[src/rtl/hazard_stall_unit.sv]
// Stall/flush controller for the 5-stage pipeline: load-use stalls, multi-cycle
// divide occupancy of EX, and taken-branch flushes, plus a stall-cycle counter.
module hazard_stall_unit #(
    parameter int DIV_LATENCY = 33,
    parameter int CNT_W       = 32
) (
    input  logic             clk,
    input  logic             rst_n,
    input  logic [4:0]       IF_ID_rs1,
    input  logic [4:0]       IF_ID_rs2,
    input  logic             IF_ID_uses_rs1,
    input  logic             IF_ID_uses_rs2,
    input  logic             ID_EX_memread,
    input  logic [4:0]       ID_EX_rd,
    input  logic             ID_EX_is_div,
    input  logic             branch_taken,
    output logic             stall_pc,
    output logic             stall_IF_ID,
    output logic             stall_ID_EX,
    output logic             bubble_ID_EX,
    output logic             bubble_EX_MEM,
    output logic             flush_IF_ID,
    output logic             div_busy,
    output logic             div_result_valid,
    output logic [CNT_W-1:0] stall_cycles
);

    localparam int CW = $clog2(DIV_LATENCY);
    localparam logic [CW-1:0] CNT_LOAD = CW'(DIV_LATENCY - 2);
    localparam logic [CW-1:0] CNT_ONE  = CW'(1);

    typedef enum logic [1:0] {
        IDLE,
        DIV_BUSY,
        DIV_DONE
    } state_t;

    state_t        state, state_next;
    logic [CW-1:0] cnt, cnt_next;
    logic          load_use;
    logic          div_stall;

    assign load_use = ID_EX_memread && (ID_EX_rd != 5'd0) &&
                      ((IF_ID_uses_rs1 && (ID_EX_rd == IF_ID_rs1)) ||
                       (IF_ID_uses_rs2 && (ID_EX_rd == IF_ID_rs2)));

    assign div_stall = ((state == IDLE) && ID_EX_is_div) || (state == DIV_BUSY);

    always_ff @(posedge clk or negedge rst_n) begin
        if (!rst_n) begin
            state        <= IDLE;
            cnt          <= '0;
            stall_cycles <= '0;
        end else begin
            state <= state_next;
            cnt   <= cnt_next;
            if (stall_pc) begin
                stall_cycles <= stall_cycles + CNT_W'(1);
            end
        end
    end

    // The busy phase ends on the cycle the counter steps down to zero, which
    // keeps total occupancy at DIV_LATENCY including the entry and done cycles.
    always_comb begin
        state_next = state;
        cnt_next   = cnt;
        case (state)
            IDLE: begin
                if (ID_EX_is_div) begin
                    cnt_next   = CNT_LOAD;
                    state_next = (DIV_LATENCY == 2) ? DIV_DONE : DIV_BUSY;
                end
            end
            DIV_BUSY: begin
                cnt_next = (cnt == '0) ? '0 : cnt - CNT_ONE;
                if (cnt <= CNT_ONE) begin
                    state_next = DIV_DONE;
                end
            end
            DIV_DONE: begin
                state_next = IDLE;
            end
            default: begin
                state_next = IDLE;
                cnt_next   = '0;
            end
        endcase
    end

    // While EX holds a divide (including its done cycle) branch and load-use
    // inputs describe nothing real and are ignored.
    always_comb begin
        stall_pc         = 1'b0;
        stall_IF_ID      = 1'b0;
        stall_ID_EX      = 1'b0;
        bubble_ID_EX     = 1'b0;
        bubble_EX_MEM    = 1'b0;
        flush_IF_ID      = 1'b0;
        div_busy         = 1'b0;
        div_result_valid = 1'b0;
        if (div_stall) begin
            stall_pc      = 1'b1;
            stall_IF_ID   = 1'b1;
            stall_ID_EX   = 1'b1;
            bubble_EX_MEM = 1'b1;
            div_busy      = 1'b1;
        end else if (state == DIV_DONE) begin
            div_result_valid = 1'b1;
        end else if (branch_taken) begin
            flush_IF_ID  = 1'b1;
            bubble_ID_EX = 1'b1;
        end else if (load_use) begin
            stall_pc     = 1'b1;
            stall_IF_ID  = 1'b1;
            bubble_ID_EX = 1'b1;
        end
    end

endmodule

[config.mk]
export PLATFORM = ihp-sg13g2
export DESIGN_NAME = hazard_stall_unit
export DESIGN_NICKNAME = d
export VERILOG_FILES = /design/src/rtl/hazard_stall_unit.sv
export SDC_FILE = /design/constraint.sdc
export NUM_CORES = 1
export LEC_CHECK = 0
export ABC_AREA = 0
export CORE_UTILIZATION = 46
export DETAILED_ROUTE_END_ITERATION = 8
export DONT_BUFFER_PORTS = 1
export GPL_TIMING_DRIVEN = 0
export PLACE_DENSITY_LB_ADDON = 0.08
export SYNTH_ARGS = -nofsm -noshare
export SYNTH_HDL_FRONTEND = slang
export SYNTH_SLANG_ARGS = --single-unit
[constraint.sdc]
create_clock -name clk -period 1.3 [get_ports clk]
set_input_delay 0.325 -clock clk [delete_from_list [all_inputs] [get_ports clk]]
set_output_delay 0.325 -clock clk [all_outputs]
set_load 0.02 [all_outputs]
[ihp-sg13g2_excerpts/config.mk]
# Excerpt of ihp-sg13g2/config.mk
# A value set with ?= is a default, which the design's own settings replace.
export DONT_USE_CELLS += \
sg13g2_lgcp_1 \
sg13g2_sighold \
sg13g2_slgcp_1 \
sg13g2_dfrbp_2
export IO_PLACER_V ?= Metal2
export IO_PLACER_H ?= Metal3
export CORE_MARGIN ?= 17.5
export PLACE_DENSITY ?= 0.65
export MIN_ROUTING_LAYER    ?= Metal2
export MAX_ROUTING_LAYER    ?= Metal5
[ihp-sg13g2_excerpts/tech.lef]
# Excerpt of ihp-sg13g2/lef/sg13g2_tech.lef
LAYER Metal1
  TYPE ROUTING ;
  DIRECTION HORIZONTAL ;
  PITCH 0.42 ;
  WIDTH 0.16 ;
END Metal1
LAYER Metal2
  TYPE ROUTING ;
  DIRECTION VERTICAL ;
  PITCH 0.48 ;
  WIDTH 0.20 ;
END Metal2
LAYER Metal3
  TYPE ROUTING ;
  DIRECTION HORIZONTAL ;
  PITCH 0.42 ;
  WIDTH 0.20 ;
END Metal3
LAYER Metal4
  TYPE ROUTING ;
  DIRECTION VERTICAL ;
  PITCH 0.48 ;
  WIDTH 0.20 ;
END Metal4
LAYER Metal5
  TYPE ROUTING ;
  DIRECTION HORIZONTAL ;
  PITCH 0.42 ;
  WIDTH 0.20 ;
END Metal5
# Excerpt of ihp-sg13g2/lef/sg13g2_stdcell.lef
SITE CoreSite
  CLASS CORE ;
  SIZE 0.48 BY 3.78 ;
END CoreSite
[ihp-sg13g2_excerpts/setRC.tcl]
# Excerpt of ihp-sg13g2/setRC.tcl
# Resistance in kohm and capacitance in pF, per um of wire. Final timing uses extracted values instead.
set_layer_rc -layer Metal2 -resistance 2.53519E-03 -capacitance 1.69121E-04
set_layer_rc -layer Metal3 -resistance 1.54329E-03 -capacitance 1.82832E-04
set_layer_rc -layer Metal4 -resistance 6.31424E-04 -capacitance 1.66454E-04
set_layer_rc -layer Metal5 -resistance 6.84051E-04 -capacitance 8.57431E-05
set_wire_rc -signal -resistance 2.07259E-03 -capacitance 1.73072E-04
set_wire_rc -clock -resistance 2.48603E-03 -capacitance 1.44812E-04
[ihp-sg13g2_excerpts/cells.lib]
/* Excerpt of the cell library that the flow read, with its values unchanged. Cells: for some kinds
   of gate, the type with the most instances after synthesis of the first run. It also covers part
   of the worst setup path after layout of the first run. Delay tables are given for some arcs of
   that path, cut to the rows and columns near its slews and loads. Where several tables fit an
   arc's edges, the slowest sets its delay; tables that set no delay on this path are left out.
   Further tables are examples, with their first few index points only. Other cells, attributes and
   tables are omitted. */
/* ihp-sg13g2/lib/sg13g2_stdcell_typ_1p20V_25C.lib */
library (sg13g2_stdcell_typ_1p20V_25C) {
  delay_model : table_lookup;
  capacitive_load_unit (1,pf);
  leakage_power_unit : "1pW";
  time_unit : "1ns";
  voltage_unit : "1V";
  nom_temperature : 25;
  nom_voltage : 1.2;
  operating_conditions (sg13g2_stdcell_typ_1p20V_25C) {
    process : 1;
    temperature : 25;
    voltage : 1.2;
  }
  power_lut_template (POWER_7x7ds1) {
    variable_1 : input_transition_time;
    variable_2 : total_output_net_capacitance;
  }
  lu_table_template (TIMING_DELAY_7x7ds1) {
    variable_1 : input_net_transition;
    variable_2 : total_output_net_capacitance;
  }
  power_lut_template (passive_POWER_7x1ds1) {
    variable_1 : input_transition_time;
  }
  cell (sg13g2_a22oi_1) {
    area : 10.8486;
    pin (Y) {
      direction : "output";
      function : "!((A1*A2)+(B1*B2))";
      max_capacitance : 0.3;
      timing () {
        related_pin : "A2";
        timing_sense : negative_unate;
        timing_type : combinational;
        when : "(A1 * B1)";
        cell_fall (TIMING_DELAY_7x7ds1) {
          index_1 ("0.0966, 0.174, 0.3294");
          index_2 ("0.001, 0.0234");
          values ( \
            "0.0785711, 0.180684", \
            "0.0991092, 0.213344", \
            "0.128457, 0.267354" \
          );
        }
      }
    }
    pin (A1) {
      direction : "input";
      capacitance : 0.00310361;
      rise_capacitance : 0.00308057;
      fall_capacitance : 0.00312665;
    }
    pin (A2) {
      direction : "input";
      capacitance : 0.00309569;
      rise_capacitance : 0.00314706;
      fall_capacitance : 0.00304433;
    }
    pin (B1) {
      direction : "input";
      capacitance : 0.00303787;
      rise_capacitance : 0.00317505;
      fall_capacitance : 0.0029007;
    }
    pin (B2) {
      direction : "input";
      capacitance : 0.00301539;
      rise_capacitance : 0.00307879;
      fall_capacitance : 0.002952;
    }
  }
  cell (sg13g2_buf_2) {
    area : 9.072;
    pin (X) {
      direction : "output";
      function : "A";
      max_capacitance : 0.6;
      timing () {
        related_pin : "A";
        timing_sense : positive_unate;
        timing_type : combinational;
        cell_rise (TIMING_DELAY_7x7ds1) {
          index_1 ("0.3294, 0.6408");
          index_2 ("0.001, 0.0468");
          values ( \
            "0.152792, 0.229717", \
            "0.200937, 0.287749" \
          );
        }
      }
    }
    pin (A) {
      direction : "input";
      capacitance : 0.00261926;
      rise_capacitance : 0.002663;
      fall_capacitance : 0.00257552;
    }
  }
  cell (sg13g2_dfrbpq_1) {
    area : 48.9888;
    cell_leakage_power : 510.516;
    pin (Q) {
      direction : "output";
      function : "IQ";
      max_capacitance : 0.3;
    }
    pin (CLK) {
      direction : "input";
      capacitance : 0.00276968;
      rise_capacitance : 0.00296935;
      fall_capacitance : 0.00253673;
      internal_power () {
        rise_power (passive_POWER_7x1ds1) {
          index_1 ("0.0186, 0.0966, 0.174");
          values ( \
            "0.0110468, 0.0106605, 0.0106869" \
          );
        }
      }
    }
    pin (D) {
      direction : "input";
      capacitance : 0.00141962;
      rise_capacitance : 0.00140953;
      fall_capacitance : 0.00142972;
    }
    pin (RESET_B) {
      direction : "input";
      capacitance : 0.00508666;
      rise_capacitance : 0.00509659;
      fall_capacitance : 0.00507838;
    }
    ff (IQ,IQN) {
      clear : "RESET_B'";
      clocked_on : "CLK";
      next_state : "D";
    }
  }
  cell (sg13g2_nand2_1) {
    area : 7.2576;
    cell_leakage_power : 81.2456;
    pin (Y) {
      direction : "output";
      function : "!(A*B)";
      max_capacitance : 0.3;
    }
    pin (A) {
      direction : "input";
      capacitance : 0.00288593;
      rise_capacitance : 0.00292764;
      fall_capacitance : 0.00284422;
    }
    pin (B) {
      direction : "input";
      capacitance : 0.00297812;
      rise_capacitance : 0.00309603;
      fall_capacitance : 0.0028602;
    }
  }
  cell (sg13g2_nor4_2) {
    area : 21.7728;
    pin (Y) {
      direction : "output";
      function : "!(A+B+C+D)";
      max_capacitance : 0.6;
      timing () {
        related_pin : "B";
        timing_sense : negative_unate;
        timing_type : combinational;
        cell_rise (TIMING_DELAY_7x7ds1) {
          index_1 ("0.0186, 0.0966, 0.174");
          index_2 ("0.001, 0.0468");
          values ( \
            "0.106402, 0.381209", \
            "0.131772, 0.407908", \
            "0.148284, 0.429142" \
          );
        }
      }
    }
    pin (A) {
      direction : "input";
      capacitance : 0.00575888;
      rise_capacitance : 0.00569235;
      fall_capacitance : 0.0058254;
    }
    pin (B) {
      direction : "input";
      capacitance : 0.00571716;
      rise_capacitance : 0.00569981;
      fall_capacitance : 0.0057345;
    }
    pin (C) {
      direction : "input";
      capacitance : 0.00567206;
      rise_capacitance : 0.00570015;
      fall_capacitance : 0.00564397;
    }
    pin (D) {
      direction : "input";
      capacitance : 0.00553397;
      rise_capacitance : 0.00571868;
      fall_capacitance : 0.00534926;
    }
  }
  cell (sg13g2_o21ai_1) {
    area : 9.072;
    pin (Y) {
      direction : "output";
      function : "!((A1+A2)*B1)";
      max_capacitance : 0.3;
      timing () {
        related_pin : "A2";
        timing_sense : negative_unate;
        timing_type : combinational;
        cell_rise (TIMING_DELAY_7x7ds1) {
          index_1 ("0.0186, 0.0966, 0.174");
          index_2 ("0.0234, 0.039, 0.0648");
          values ( \
            "0.216364, 0.323736, 0.501108", \
            "0.251992, 0.359716, 0.537206", \
            "0.286795, 0.394957, 0.572486" \
          );
        }
      }
    }
    pin (A1) {
      direction : "input";
      capacitance : 0.00337155;
      rise_capacitance : 0.00346418;
      fall_capacitance : 0.00327892;
    }
    pin (A2) {
      direction : "input";
      capacitance : 0.0033406;
      rise_capacitance : 0.00352754;
      fall_capacitance : 0.00315366;
    }
    pin (B1) {
      direction : "input";
      capacitance : 0.00320963;
      rise_capacitance : 0.00329962;
      fall_capacitance : 0.00311964;
    }
  }
  cell (sg13g2_xnor2_1) {
    area : 14.5152;
    cell_leakage_power : 194.767;
    pin (Y) {
      direction : "output";
      function : "!(A^B)";
      max_capacitance : 0.3;
      internal_power () {
        related_pin : "B";
        rise_power (POWER_7x7ds1) {
          index_1 ("0.0186, 0.0966, 0.174");
          index_2 ("0.001, 0.0234, 0.039");
          values ( \
            "0.00795466, 0.0079216, 0.00774113", \
            "0.00761747, 0.00777512, 0.00773681", \
            "0.00762305, 0.00778906, 0.00773407" \
          );
        }
      }
    }
    pin (A) {
      direction : "input";
      capacitance : 0.00562179;
      rise_capacitance : 0.00565498;
      fall_capacitance : 0.0055886;
    }
    pin (B) {
      direction : "input";
      capacitance : 0.00508831;
      rise_capacitance : 0.00510961;
      fall_capacitance : 0.00506701;
    }
  }
  cell (sg13g2_xor2_1) {
    area : 14.5152;
    pin (X) {
      direction : "output";
      function : "(A^B)";
      max_capacitance : 0.3;
      timing () {
        related_pin : "A";
        timing_sense : positive_unate;
        timing_type : combinational;
        when : "!B";
        cell_fall (TIMING_DELAY_7x7ds1) {
          index_1 ("0.0186, 0.0966");
          index_2 ("0.001, 0.0234");
          values ( \
            "0.0876569, 0.14919", \
            "0.116582, 0.179129" \
          );
        }
      }
    }
    pin (A) {
      direction : "input";
      capacitance : 0.00574527;
      rise_capacitance : 0.00581365;
      fall_capacitance : 0.00567688;
    }
    pin (B) {
      direction : "input";
      capacitance : 0.00513561;
      rise_capacitance : 0.00521677;
      fall_capacitance : 0.00505445;
    }
  }
}
* Word level (Yosys, flattened, before mapping)
Cells that the tools add are included.
** Cells by class
- $lt $le $gt $ge :: 1
- Divide/modulo/power cells :: 0
- Shift operators :: 0
- Add/subtract/negate cells :: 2
- Equality and inequality tests :: 6
- Reductions and logical operators :: 12
- Multiply operators :: 0
- Mux-type cells :: 19
- Bitwise operators :: 1
** Operators with widths (number)
- $add 32x1->32 const B :: 1
- $pmux 6 s3 :: 1
- $mux 1 :: 13
- $mux 6 :: 2
- $eq 5x5->1 :: 2
- $le 6x1->1 const B :: 1
- $logic_not 6->1 :: 1
- $sub 6x1->6 const B :: 1
- $logic_and 1x1->1 :: 5
- $reduce_bool 5->1 :: 1
- $mux 2 :: 2
- $pmux 2 s2 :: 1
- $reduce_and 2->1 :: 2
- $eq 2x1->1 const B :: 1
- $eq 2x2->1 const B :: 1
- $logic_not 2->1 :: 1
- $logic_or 1x1->1 :: 2
- $ne 2x1->1 const B :: 1
- $ne 2x2->1 const B :: 1
- $not 1->1 :: 1
** Storage, ports and cells
- Memories :: 0
- RAM bits :: 0
- Memory bits (read-only) :: 0
- Bits in registers :: 40
- Output and inout port bits :: 40
- Latch bits :: 0

* Longest topological paths before layout
Gate-level depths: netlist of the first run.
- Depth after elaboration :: 8
- Depth in mapped cells :: 7
- Gate-level depth less buffers :: 6

* Worst setup path before layout of the first run
Ideal clock, no wire load.
- Path kind :: input to output
- From :: input ID_EX_rd[0]
- To :: output stall_pc
- Path slack :: -0.276 ns
- Stages :: 5
- Arrival time :: 1.251 ns
- Path buffers :: 1
- Cells stage by stage :: xor2_1 > nor4_1 > a22oi_1 > o21ai_1 > buf_1
** Between the ends
- Longest elaborated chain between the ends :: 8
- Elaborated cells between the ends (all ways) :: 12
** Ends and longest elaborated chain
- start: declaration :: line 14 : input logic [4:0] ID_EX_rd,
- $eq 5x5->1 (on tied branches) :: line 44, 45
- $logic_and 1x1->1 (on tied branches) :: line 44, 45
- $logic_or 1x1->1 :: line 44 : ((IF_ID_uses_rs1 && (ID_EX_rd == IF_ID_rs1)) ||
- $logic_and 1x1->1 * :: line 43 : assign load_use = ID_EX_memread && (ID_EX_rd != 5'd0) &&
- $mux 1 * (4 in series)
- end: declaration :: line 17 : output logic stall_pc,
Every way passes the cells marked *; elsewhere a longest branch is shown, timed or not.

* Final worst setup path of the first run
- From :: input ID_EX_rd[1]
- To :: output stall_pc
Same word-level chain as after synthesis.

* Use of the excerpt's cells after synthesis of the first run
** Cells by type
- dfrbpq_1 :: number 40, area of all instances 1959.6 µm²
- xnor2_1 :: number 31, area of all instances 450.0 µm²
- nand2_1 :: number 16, area of all instances 116.1 µm²
- xor2_1 :: number 11, area of all instances 159.7 µm²
- o21ai_1 :: number 7, area of all instances 63.5 µm²
- buf_2 :: number 2, area of all instances 18.1 µm²
- a22oi_1 :: number 1, area of all instances 10.8 µm²
- other types (20) :: number 92, area of all instances 905.4 µm²
- all cells :: number 200, area of all instances 3683.2 µm²

* Cell delays on the worst setup path of the routed design of the first run
Extracted parasitics: loads include the wires, and delays are computed at the effective capacitance, not at the whole load.
** Start of the path
- Path kind :: input to output
- Input arrival :: 0.3250 ns
** Arcs
- xor2_1 :: pins A -> X, transitions fall -> fall, wire delay to the input 0.0002 ns, input transition 0.0004 ns, load capacitance 0.0091 pF, cell delay 0.1031 ns, output arrival 0.4283 ns
- nor4_2 :: pins B -> Y, transitions fall -> rise, wire delay to the input 0.0001 ns, input transition 0.0682 ns, load capacitance 0.0041 pF, cell delay 0.1409 ns, output arrival 0.5694 ns
- a22oi_1 :: pins A2 -> Y, transitions rise -> fall, wire delay to the input 0.0000 ns, input transition 0.0986 ns, load capacitance 0.0127 pF, cell delay 0.1327 ns, output arrival 0.7021 ns
- o21ai_1 :: pins A2 -> Y, transitions fall -> rise, wire delay to the input 0.0002 ns, input transition 0.1006 ns, load capacitance 0.0463 pF, cell delay 0.4113 ns, output arrival 1.1136 ns
- buf_2 :: pins A -> X, transitions rise -> rise, wire delay to the input 0.0008 ns, input transition 0.4738 ns, load capacitance 0.0243 pF, cell delay 0.2163 ns, output arrival 1.3308 ns
** At the end point
- Arrival time :: 1.3312 ns
- Required time :: 0.9750 ns
- Path slack :: -0.3562 ns

==> results of run 1 <==
==> metal layers <==
| metal | track usage, % | vias to the layer above |
|---|---|---|
| Metal3 | 9.344 | 4 |
| Metal4 | 0 | 0 |
| Metal1 | - | 788 |
| Metal5 | 0 | - |
| Metal2 | 16.47 | 641 |
==> layout make-up <==
cell class,count,area [um^2],share of cell area [%]
flip-flops and latches,40,1987,46.30
multi-input cells,143,1673,38.99
repair buffers,26,332.0,7.738
inverters,9,48.99,1.142
plain buffers,6,68.95,1.607
clock buffers,16,181.4,4.228
==> logic make-up after synthesis <==
family | after synthesis
flops | 40
simple gates | 77
buf+inv | 17
compound gates | 24
xor+xnor | 42
==> power breakdown <==
group	internal [mW]	switching [mW]	total, mW
logic	0.327	0.342	0.669
clock network	0.314	0.284	0.598
registers	1.99	0.227	2.22
total	2.63	0.853	3.49
==> cell usage after synthesis (all sizes together), types with 6 or more instances <==
library cell / instances
nand3: 12
buf: 8
nand2: 16
xor2: 11
xnor2: 31
and4: 6
a21oi: 11
inv: 9
nand4: 9
and2: 10
and3: 6
dfrbpq: 40
o21ai: 7
==> worst reg2reg max path: stages, from the launching register on <==
cell and delay (ns):
dfrbpq_2 0.24, and4_2 0.22, and3_2 0.15, and4_1 0.16
and4_1 0.18, buf_8 0.10, nand4_1 0.13, xnor2_1 0.12
==> through the flow <==
step / instance area (um^2) / total power, mW / worst slack, ns
floorplan: 3703 / 2.630 / -0.2625
global placement: 3703 / 2.739 / -0.4271
detailed placement: 3725 / 2.790 / -0.4626
CTS: 4162 / 3.450 / -0.3623
global route: 4291 / 3.658 / -0.4329
finish: 4291 / 3.487 / -0.3562
==> registers in the layout, indices dropped and copies added, names as in the netlist <==
signal / count
cnt: 6
stall_cycles: 32
state: 2
==> final timing paths <==
kind	slack [ns]	from	cells past startpoint	endpoint
worst max-delay path	-0.36	ID_EX_rd[1]	5	stall_pc
worst min-delay path	0.20	rst_n	0	stall_cycles[4]
worst max register to register	-0.12	stall_cycles[5]	7	stall_cycles[27]
worst min register to register	0.27	cnt[5]	2	cnt[5]
max in group asynchronous	1.07	rst_n	0	stall_cycles[26]
min in group clk	0.27	cnt[5]	2	cnt[5]
==> cells in the final DEF (no fill, tap or decap), types with 3 or more instances in the layout <==
master / synthesis / layout
and4_1: 5 / 4
buf_1: 4 / 25
o21ai_1: 7 / 7
dfrbpq_2: 0 / 15
nand2_1: 16 / 5
inv_1: 9 / 9
buf_8: 1 / 7
a21o_1: 5 / 5
dfrbpq_1: 40 / 25
xor2_1: 11 / 11
buf_2: 2 / 5
nand3_1: 12 / 12
nor3_1: 4 / 3
a21oi_1: 11 / 11
buf_4: 1 / 10
nor2_1: 5 / 3
nand2_2: 0 / 11
nand4_1: 9 / 9
and2_1: 10 / 9
xnor2_1: 31 / 31
and3_1: 5 / 4
==> timing repair <==
action                                 CTS  global route
setup buffers                           17            14
resized for setup                       32            18
endpoints found under the hold margin    0             0
setup endpoints to repair               35            37
pin swaps                               14            12
==> out/metrics.cfg, run 1 <==
[detailed_routing]
highest-signal-layer = Metal4
wirelength_um = 6745
wl_metal4_um = 17
wl_metal2_um = 3872
drc = 0
drt_iter0_markers = 62
via_count = 1433
metal3WireLength_um = 2856
vias_per_cell = 5.971
dr.pass1.iters = 4
drtAntennaViolNets = 0
wl_per_cell_um = 28.10

[floorplanning]
start_util_pct = 47.71
fp.dieH_um = 124.5
rows = 23
dieArea_um2 = 15500
die_w_um = 124.5
taps = 0
boundaryPins = 62
core_um2 = 7720

[final_layout]
drive_gt1_share_pct = 25.00
fin_util_pct = 55.58
fillers = 428
layoutNonFillerInstCount = 240
nNetsFinal = 257
area_delta_synth_final_pct = 16.50
n_antenna_cell = 0

[clock_network]
cts_buffer_depth = 2
h-tree-depth = 3
clk_pin_slew_ns = 0.04
numCtsBuffers = 9
cts-root-buf = buf_4
cts_sinks = 40
worstSkewPairLatency_ns = 0.22
cts_tree = done
holdBufCountCts = 0

[timing]
tightest_slew_ns = 0.4738
fin_crit_sh_pct = 127.4
min_period_ns = 1.656
slew_headroom_pct = 81.10
rsz0062_at_grt = yes
hold_viol_final = 0
setup_ws_ns = -0.3562
skew_ns = 0.006411
final.setup.tns_ns = -2.311
fmax_mhz = 603.8
final_max_slew_viol_count = 0
hold_slack_ns = 0.2014
drv_fanout = 0
setup_viol = 28

[critical_path]
crit_type = input pin to primary output
cpPeakStageDelay_ns = 0.41
crit_fanout = 6
critical_path.endpoint_type = primary output
cp.required_ns = 0.98
start_kind = input pin
path_cells = xor2_1, nor4_2, a22oi_1, o21ai_1, buf_2
critPathTopFamily = compound AO/OA/AOI/OAI gates
cp_slowest_cell = o21ai_1
worstPathArrival_ns = 1.33
path_buf_inv = 1

[status]
status = finished, violations left
violations = setup timing

[yosys]
synth-compound-area-share_pct = 6.452
synth-simple-area-share_pct = 20.15
synth_largest_area_cell = dfrbpq_1
yosysWarnings = 1
synth_cell_types = 27
synth_area_um2 = 3683
synth_comb_area_leader = simple AND/OR/NAND/NOR gates
seq_area_frac_synth_pct = 53.20
yosysTopAreaCellShare_pct = 53.20
synthMuxAreaShare_pct = 0
synth-seq-cells = 40
yosys_most_used_dff = dfrbpq_1
synth.area.top_cells = dfrbpq_1 (53%), xnor2_1 (12%), xor2_1 (4.3%)
syn_area_per_cell_um2 = 18.42
synthCells = 200
synth_xor_area_share_pct = 16.55
syn_nets = 222

[global_route]
grt_pass1_vias = 1549
grt_first_pass_wirelength_um = 10800
grt_max_degree = 41
grt_use_total_pct = 6.227
antenna_found_initial = 0
grt.overflow.total = 0

[hold_path]
holdCritPathClass = input pin to async pin

[place]
io_buffers = 0
place_inst = 203
place_congestion = 0.5181
dp_hpwl_um = 4887

[flow_run]
drv_cap = 0

[power]
p_leak_nw = 238.1
power_density_nw_per_um2 = 812.6
vdd_ir_drop_max_mv = 6.915

No activity file was read; power rests on OpenSTA's default activity.
==> run 2, diff against run 1 <==
--- a/config.mk
+++ b/config.mk
@@ -11,6 +11,8 @@
 export DONT_BUFFER_PORTS = 1
 export GPL_TIMING_DRIVEN = 0
 export PLACE_DENSITY_LB_ADDON = 0.08
+export RECOVER_POWER = 25
+export SKIP_CTS_REPAIR_TIMING = 1
 export SYNTH_ARGS = -nofsm -noshare
 export SYNTH_HDL_FRONTEND = slang
 export SYNTH_SLANG_ARGS = --single-unit
==> run 2 against run 1 <==
  * Final cell count is 1.7% higher
  * Wire length shrank 0.49%
  * Non-clock buffer count rose by 3
  * The flow still finishes with violations (setup timing)
  * Clock skew hardly changed
  * Critical path depth unchanged
  * Register-to-register slack is essentially flat
  * Sequential share of layout area hardly changed
==> out/metrics.cfg, run 2 (same netlist as run 1, synthesis figures left out) <==
[final_layout]
largest_reg_flops = 32  ; unchanged
area_delta_synth_final_pct = 16.65  ; was 16.50%
drive_gt1_share_pct = 24.18  ; was 25.00%
largest_registers = stall_cycles x32, cnt x6, state x2  ; unchanged
mostFrequentLayoutCells = buf_1 (32), xnor2_1 (31), dfrbpq_1 (24), dfrbpq_2 (16), nand3_1 (12)  ; was xnor2_1 (31), buf_1 (25), dfrbpq_1 (25), dfrbpq_2 (15), nand3_1 (12)
layout.cells.most_common = buf_1  ; was xnor2_1
top_register = stall_cycles  ; unchanged
fillers = 436  ; was 428
nNetsFinal = 261  ; was 257
n_antenna_cell = 0  ; unchanged

[critical_path]
crit_type = input pin to primary output  ; unchanged
path_cells = xor2_1, nor4_2, a22oi_1, o21ai_1, buf_2  ; unchanged
path_buf_inv = 1  ; unchanged
cpPeakStageDelay_ns = 0.43  ; was 0.41 ns
cp.required_ns = 0.98  ; about the same
cp_slowest_cell = o21ai_1  ; unchanged
critical_path.endpoint_type = primary output  ; unchanged
start_kind = input pin  ; unchanged
worstPathArrival_ns = 1.38  ; was 1.33 ns
crit_fanout = 6  ; unchanged
critPathTopFamily = compound AO/OA/AOI/OAI gates  ; unchanged

[global_route]
grt_pass1_vias = 1495  ; was 1549
grt_max_degree = 41  ; unchanged
grt_use_total_pct = 6.031  ; was 6.227%
antenna_found_initial = 0  ; unchanged
grt_first_pass_wirelength_um = 10450  ; was 10800 um
grt.overflow.total = 0  ; unchanged

[timing]
tightest_slew_ns = 0.4753  ; was 0.4738 ns
hold_slack_ns = 0.1983  ; was 0.2014 ns
hold_viol_final = 0  ; unchanged
drv_fanout = 0  ; unchanged
final_max_slew_viol_count = 0  ; unchanged
min_period_ns = 1.704  ; was 1.656 ns
final.setup.tns_ns = -2.453  ; was -2.311 ns
slew_headroom_pct = 81.04  ; was 81.10%
setup_viol = 29  ; was 28
fin_crit_sh_pct = 131.1  ; was 127.4%
setup_ws_ns = -0.4040  ; was -0.3562 ns
skew_ns = 0.006202  ; was 0.006411 ns
rsz0062_at_grt = yes  ; unchanged
fmax_mhz = 586.9  ; was 603.8 MHz

[floorplanning]
fp.dieH_um = 124.5  ; unchanged
boundaryPins = 62  ; unchanged
taps = 0  ; unchanged
dieArea_um2 = 15500  ; unchanged
start_util_pct = 47.71  ; unchanged
core_um2 = 7720  ; unchanged
die_w_um = 124.5  ; unchanged
rows = 23  ; unchanged

[detailed_routing]
drt_iter0_markers = 91  ; was 62
via_count = 1454  ; was 1433
drc = 0  ; unchanged
dr.pass1.iters = 4  ; unchanged
wl_per_cell_um = 27.51  ; was 28.10 um
drtAntennaViolNets = 0  ; unchanged
vias_per_cell = 5.959  ; was 5.971
wirelength_um = 6712  ; was 6745 um

[status]
status = finished, violations left  ; unchanged
violations = setup timing  ; unchanged

[flow_run]
drv_cap = 0  ; unchanged

[clock_network]
worstSkewPairLatency_ns = 0.23  ; was 0.22 ns
cts_buffer_depth = 2  ; unchanged
cts-root-buf = buf_4  ; unchanged
numCtsBuffers = 9  ; unchanged
cts_sinks = 40  ; unchanged
clk_pin_slew_ns = 0.04  ; about the same
cts_tree = done  ; unchanged
h-tree-depth = 3  ; unchanged

[place]
dp_worst_setup_slack_ns = -0.4626  ; unchanged
io_buffers = 0  ; unchanged
place_congestion = 0.5181  ; unchanged
dp_hpwl_um = 4887  ; unchanged

[power]
vdd_ir_drop_max_mv = 6.889  ; was 6.915 mV
p_leak_nw = 234.6  ; was 238.1 nW
power_mw = 3.495  ; was 3.487 mW
power_density_nw_per_um2 = 813.4  ; was 812.6 nW/um^2

[hold_path]
holdCritPathClass = input pin to async pin  ; unchanged

[run 2: worst reg2reg max path, stage by stage, from the launching register on]
cell,delay (ns)
dfrbpq_2,0.24
and4_2,0.21
and3_2,0.16
and4_1,0.16
and4_1,0.18
buf_8,0.10
nand4_1,0.12
xnor2_1,0.13
[run 2: power by group]
group	internal, mW	total, mW	switching, mW
Clock	0.314	0.598	0.284
Combinational	0.331	0.675	0.344
Sequential	1.99	2.22	0.229
[run 2: path summary, 6_finish.rpt]
check | from | endpoint | slack, ns | cells past startpoint
max | ID_EX_rd[1] | stall_pc | -0.40 | 5
min | rst_n | stall_cycles[13] | 0.20 | 0
max reg2reg | stall_cycles[5] | stall_cycles[26] | -0.13 | 7
min reg2reg | cnt[5] | cnt[5] | 0.28 | 2
max in group asynchronous | rst_n | stall_cycles[26] | 1.07 | 0
min in group clk | cnt[5] | cnt[5] | 0.28 | 2
[run 2: per-layer routing]
layer	share of wire [%]	global-route usage, %	wire length, um	up-vias
Metal1	-	-	-	798
Metal2	57	15.84	3836	644
Metal3	43	9.139	2858	12
Metal4	0.25	0	17	0
Metal5	0	0	0	-
[run 2: layout make-up]
type / count / area, um^2 / area share (%)
buffer: 8 / 101.6 / 2.365
inverter: 9 / 50.80 / 1.182
multi-input combinational: 144 / 1689 / 39.32
timing repair buffer: 27 / 284.9 / 6.630
sequential: 40 / 1989 / 46.28
clock buffer: 16 / 181.4 / 4.223
[run 2: stage by stage]
| stage | cells | cell area [um^2] | utilization (%) |
|---|---|---|---|
| after global routing | 244 | 4297 | 55.65 |
| after floorplan | 200 | 3703 | - |
| after global placement | 200 | 3703 | 47.97 |
| after CTS | 219 | 3906 | 50.60 |
| after detailed placement | 203 | 3725 | 48.25 |
| final | 244 | 4297 | 55.65 |
==> run 3, diff against run 2 <==
--- a/config.mk
+++ b/config.mk
@@ -9,7 +9,6 @@
 export CORE_UTILIZATION = 46
 export DETAILED_ROUTE_END_ITERATION = 8
 export DONT_BUFFER_PORTS = 1
-export GPL_TIMING_DRIVEN = 0
 export PLACE_DENSITY_LB_ADDON = 0.08
 export RECOVER_POWER = 25
 export SKIP_CTS_REPAIR_TIMING = 1
==> run 3 against run 2 <==
  * The flow still finishes with violations (setup timing)
  * Combinational power grew 23%
  * First-iteration DRC count decreased by 47%
  * Wire length fell by 3.3%
  * Critical path depth is 1 higher
  * Clock-buffer cell count down 1
  * Total power down 0.65%
  * Non-clock buffer count up 23
==> out/metrics.cfg, run 3 (same netlist as run 1, synthesis figures left out) <==
[status]
violations = setup timing  ; unchanged
status = finished, violations left  ; unchanged

[final_layout]
drive_gt1_share_pct = 13.96  ; was 24.18%
nNetsFinal = 283  ; was 261
top_register = stall_cycles  ; unchanged
multi_input_area_um2 = 1624  ; was 1689 um^2
layoutNonFillerInstCount = 265  ; was 244
mostFrequentLayoutCells = buf_1 (51), dfrbpq_1 (36), xnor2_1 (31), buf_4 (13)  ; was buf_1 (32), xnor2_1 (31), dfrbpq_1 (24), dfrbpq_2 (16), nand3_1 (12)
regArea_um2 = 1967  ; was 1989 um^2
fillers = 430  ; was 436
area_delta_synth_final_pct = 18.18  ; was 16.65%
n_antenna_cell = 0  ; unchanged
largest_registers = stall_cycles x32, cnt x6, state x2  ; unchanged
layout.cells.most_common = buf_1  ; unchanged
largest_reg_flops = 32  ; unchanged

[flow_run]
drv_cap = 0  ; unchanged

[timing]
setup_ws_ns = -0.1069  ; was -0.4040 ns
fin_crit_sh_pct = 108.2  ; was 131.1%
tightest_slew_ns = 0.2340  ; was 0.4753 ns
drv_fanout = 0  ; unchanged
final.setup.tns_ns = -0.7363  ; was -2.453 ns
skew_ns = 0.005991  ; was 0.006202 ns
fmax_mhz = 710.8  ; was 586.9 MHz
min_period_ns = 1.407  ; was 1.704 ns
hold_viol_final = 0  ; unchanged
setup_viol = 18  ; was 29
final_max_slew_viol_count = 0  ; unchanged
rsz0062_at_grt = yes  ; unchanged
slew_headroom_pct = 90.67  ; was 81.04%

[critical_path]
worstPathArrival_ns = 1.08  ; was 1.38 ns
crit_type = input pin to primary output  ; unchanged
path_cells = xor2_1, nor4_1, a22oi_1, buf_1, o21ai_1, buf_4  ; was xor2_1, nor4_2, a22oi_1, o21ai_1, buf_2
cp.required_ns = 0.98  ; about the same
start_kind = input pin  ; unchanged
critPathTopFamily = buffers and inverters  ; was compound AO/OA/AOI/OAI gates
crit_fanout = 3  ; was 6
cp_slowest_cell = nor4_1  ; was o21ai_1
path_buf_inv = 2  ; was 1
critical_path.endpoint_type = primary output  ; unchanged
cpPeakStageDelay_ns = 0.16  ; was 0.43 ns

[detailed_routing]
wirelength_um = 6493  ; was 6712 um
drt_iter0_markers = 48  ; was 91
drtAntennaViolNets = 0  ; unchanged
drc = 0  ; unchanged
wl_per_cell_um = 24.50  ; was 27.51 um
vias_per_cell = 5.758  ; was 5.959
via_count = 1526  ; was 1454
dr.pass1.iters = 4  ; unchanged

[clock_network]
cts_tree = done  ; unchanged
cts_buffer_depth = 2  ; unchanged
cts-root-buf = buf_4  ; unchanged
clk_pin_slew_ns = 0.04  ; about the same
worstSkewPairLatency_ns = 0.22  ; was 0.23 ns
numCtsBuffers = 9  ; unchanged
cts_sinks = 40  ; unchanged
h-tree-depth = 3  ; unchanged

[global_route]
grt_first_pass_wirelength_um = 10460  ; was 10450 um
grt_pass1_vias = 1669  ; was 1495
antenna_found_initial = 0  ; unchanged
grt.overflow.total = 0  ; unchanged
grt_max_degree = 41  ; unchanged
grt_use_total_pct = 6.044  ; was 6.031%

[power]
internal-power_mw = 2.633  ; was 2.638 mW
vdd_ir_drop_max_mv = 5.868  ; was 6.889 mV
p_leak_nw = 232.9  ; was 234.6 nW
power_density_nw_per_um2 = 797.6  ; was 813.4 nW/um^2
clock_power_share_pct = 16.8  ; was 17.1%
pwr-share-comb_pct = 23.9  ; was 19.3%
swShare_pct = 24.16  ; was 24.51%
pwr-share-seq_pct = 59.3  ; was 63.6%
switchingPower_uw = 838.9  ; was 856.5 uW

[place]
place_inst = 237  ; was 203
io_buffers = 0  ; unchanged
dp_hpwl_um = 5003  ; was 4887 um
place_congestion = 0.5332  ; was 0.5181

[floorplanning]
boundaryPins = 62  ; unchanged
taps = 0  ; unchanged
start_util_pct = 47.71  ; unchanged
fp.dieH_um = 124.5  ; unchanged
die_w_um = 124.5  ; unchanged
core_um2 = 7720  ; unchanged
rows = 23  ; unchanged
dieArea_um2 = 15500  ; unchanged

[hold_path]
holdCritPathClass = input pin to async pin  ; unchanged

run 3: cell count changes in the layout (fill, tap and decap cells not counted), moves of 2 or more:
cell      delta
dfrbpq_2    -12
nor4_2       -2
dfrbpq_1    +12
nand2_2      -6
nor4_1       +2
buf_1       +19
nand2_1      +6
buf_4        +3
run 3: per-layer routing:
layer	vias to the layer above	track usage, %	wire length (um)
Metal5	-	0	0
Metal4	0	0	18
Metal3	4	9.594	2832
Metal2	684	15.29	3643
Metal1	838	-	-
run 3: path summary, 6_finish.rpt:
kind / from / end / slack [ns] / cells past startpoint
max: ID_EX_rd[0] / stall_IF_ID / -0.11 / 6
min: rst_n / stall_cycles[12] / 0.20 / 0
max reg2reg: stall_cycles[6] / stall_cycles[17] / -0.03 / 7
min reg2reg: cnt[5] / cnt[5] / 0.27 / 2
max in group asynchronous: rst_n / stall_cycles[19] / 1.07 / 0
min in group clk: cnt[5] / cnt[5] / 0.27 / 2
run 3: power groups by stage:
stage	Sequential [mW]	Combinational, mW	Clock, mW
CTS	2.06	0.781	0.601
global placement	2.07	0.733	0
finish	2.06	0.831	0.582
detailed placement	2.08	0.771	0
global route	2.07	0.922	0.649
floorplan	2.17	0.461	0
run 3: area by class of cell:
type	instances	area share, %
multi-input cells	143	37.31
clock buffers	15	4.002
flip-flops and latches	40	45.19
repair buffers	58	12.38
inverters	9	1.125
run 3: per-stage QoR:
step	setup WS (ns)	total power, mW	utilization (%)	area (um^2)	hold WS (ns)
3_3_place_gp	-0.1791	2.802	51.40	3968	0.2545
3_5_place_dp	-0.2183	2.849	51.40	3968	0.2636
2_1_floorplan	-0.2625	2.630	-	3703	0.2436
4_1_cts	-0.1659	3.438	53.65	4142	0.2037
6_report	-0.1069	3.472	56.38	4353	0.1990
5_1_grt	-0.1458	3.645	56.38	4353	0.1779
run 3: worst reg2reg max path, stage delays in order, from the launching register on:
cell and delay [ns]:
dfrbpq_2 0.19, and4_2 0.19, and4_2 0.19, nand4_1 0.12, o21ai_1 0.13, buf_4 0.14, nand4_1 0.13, xnor2_1 0.12
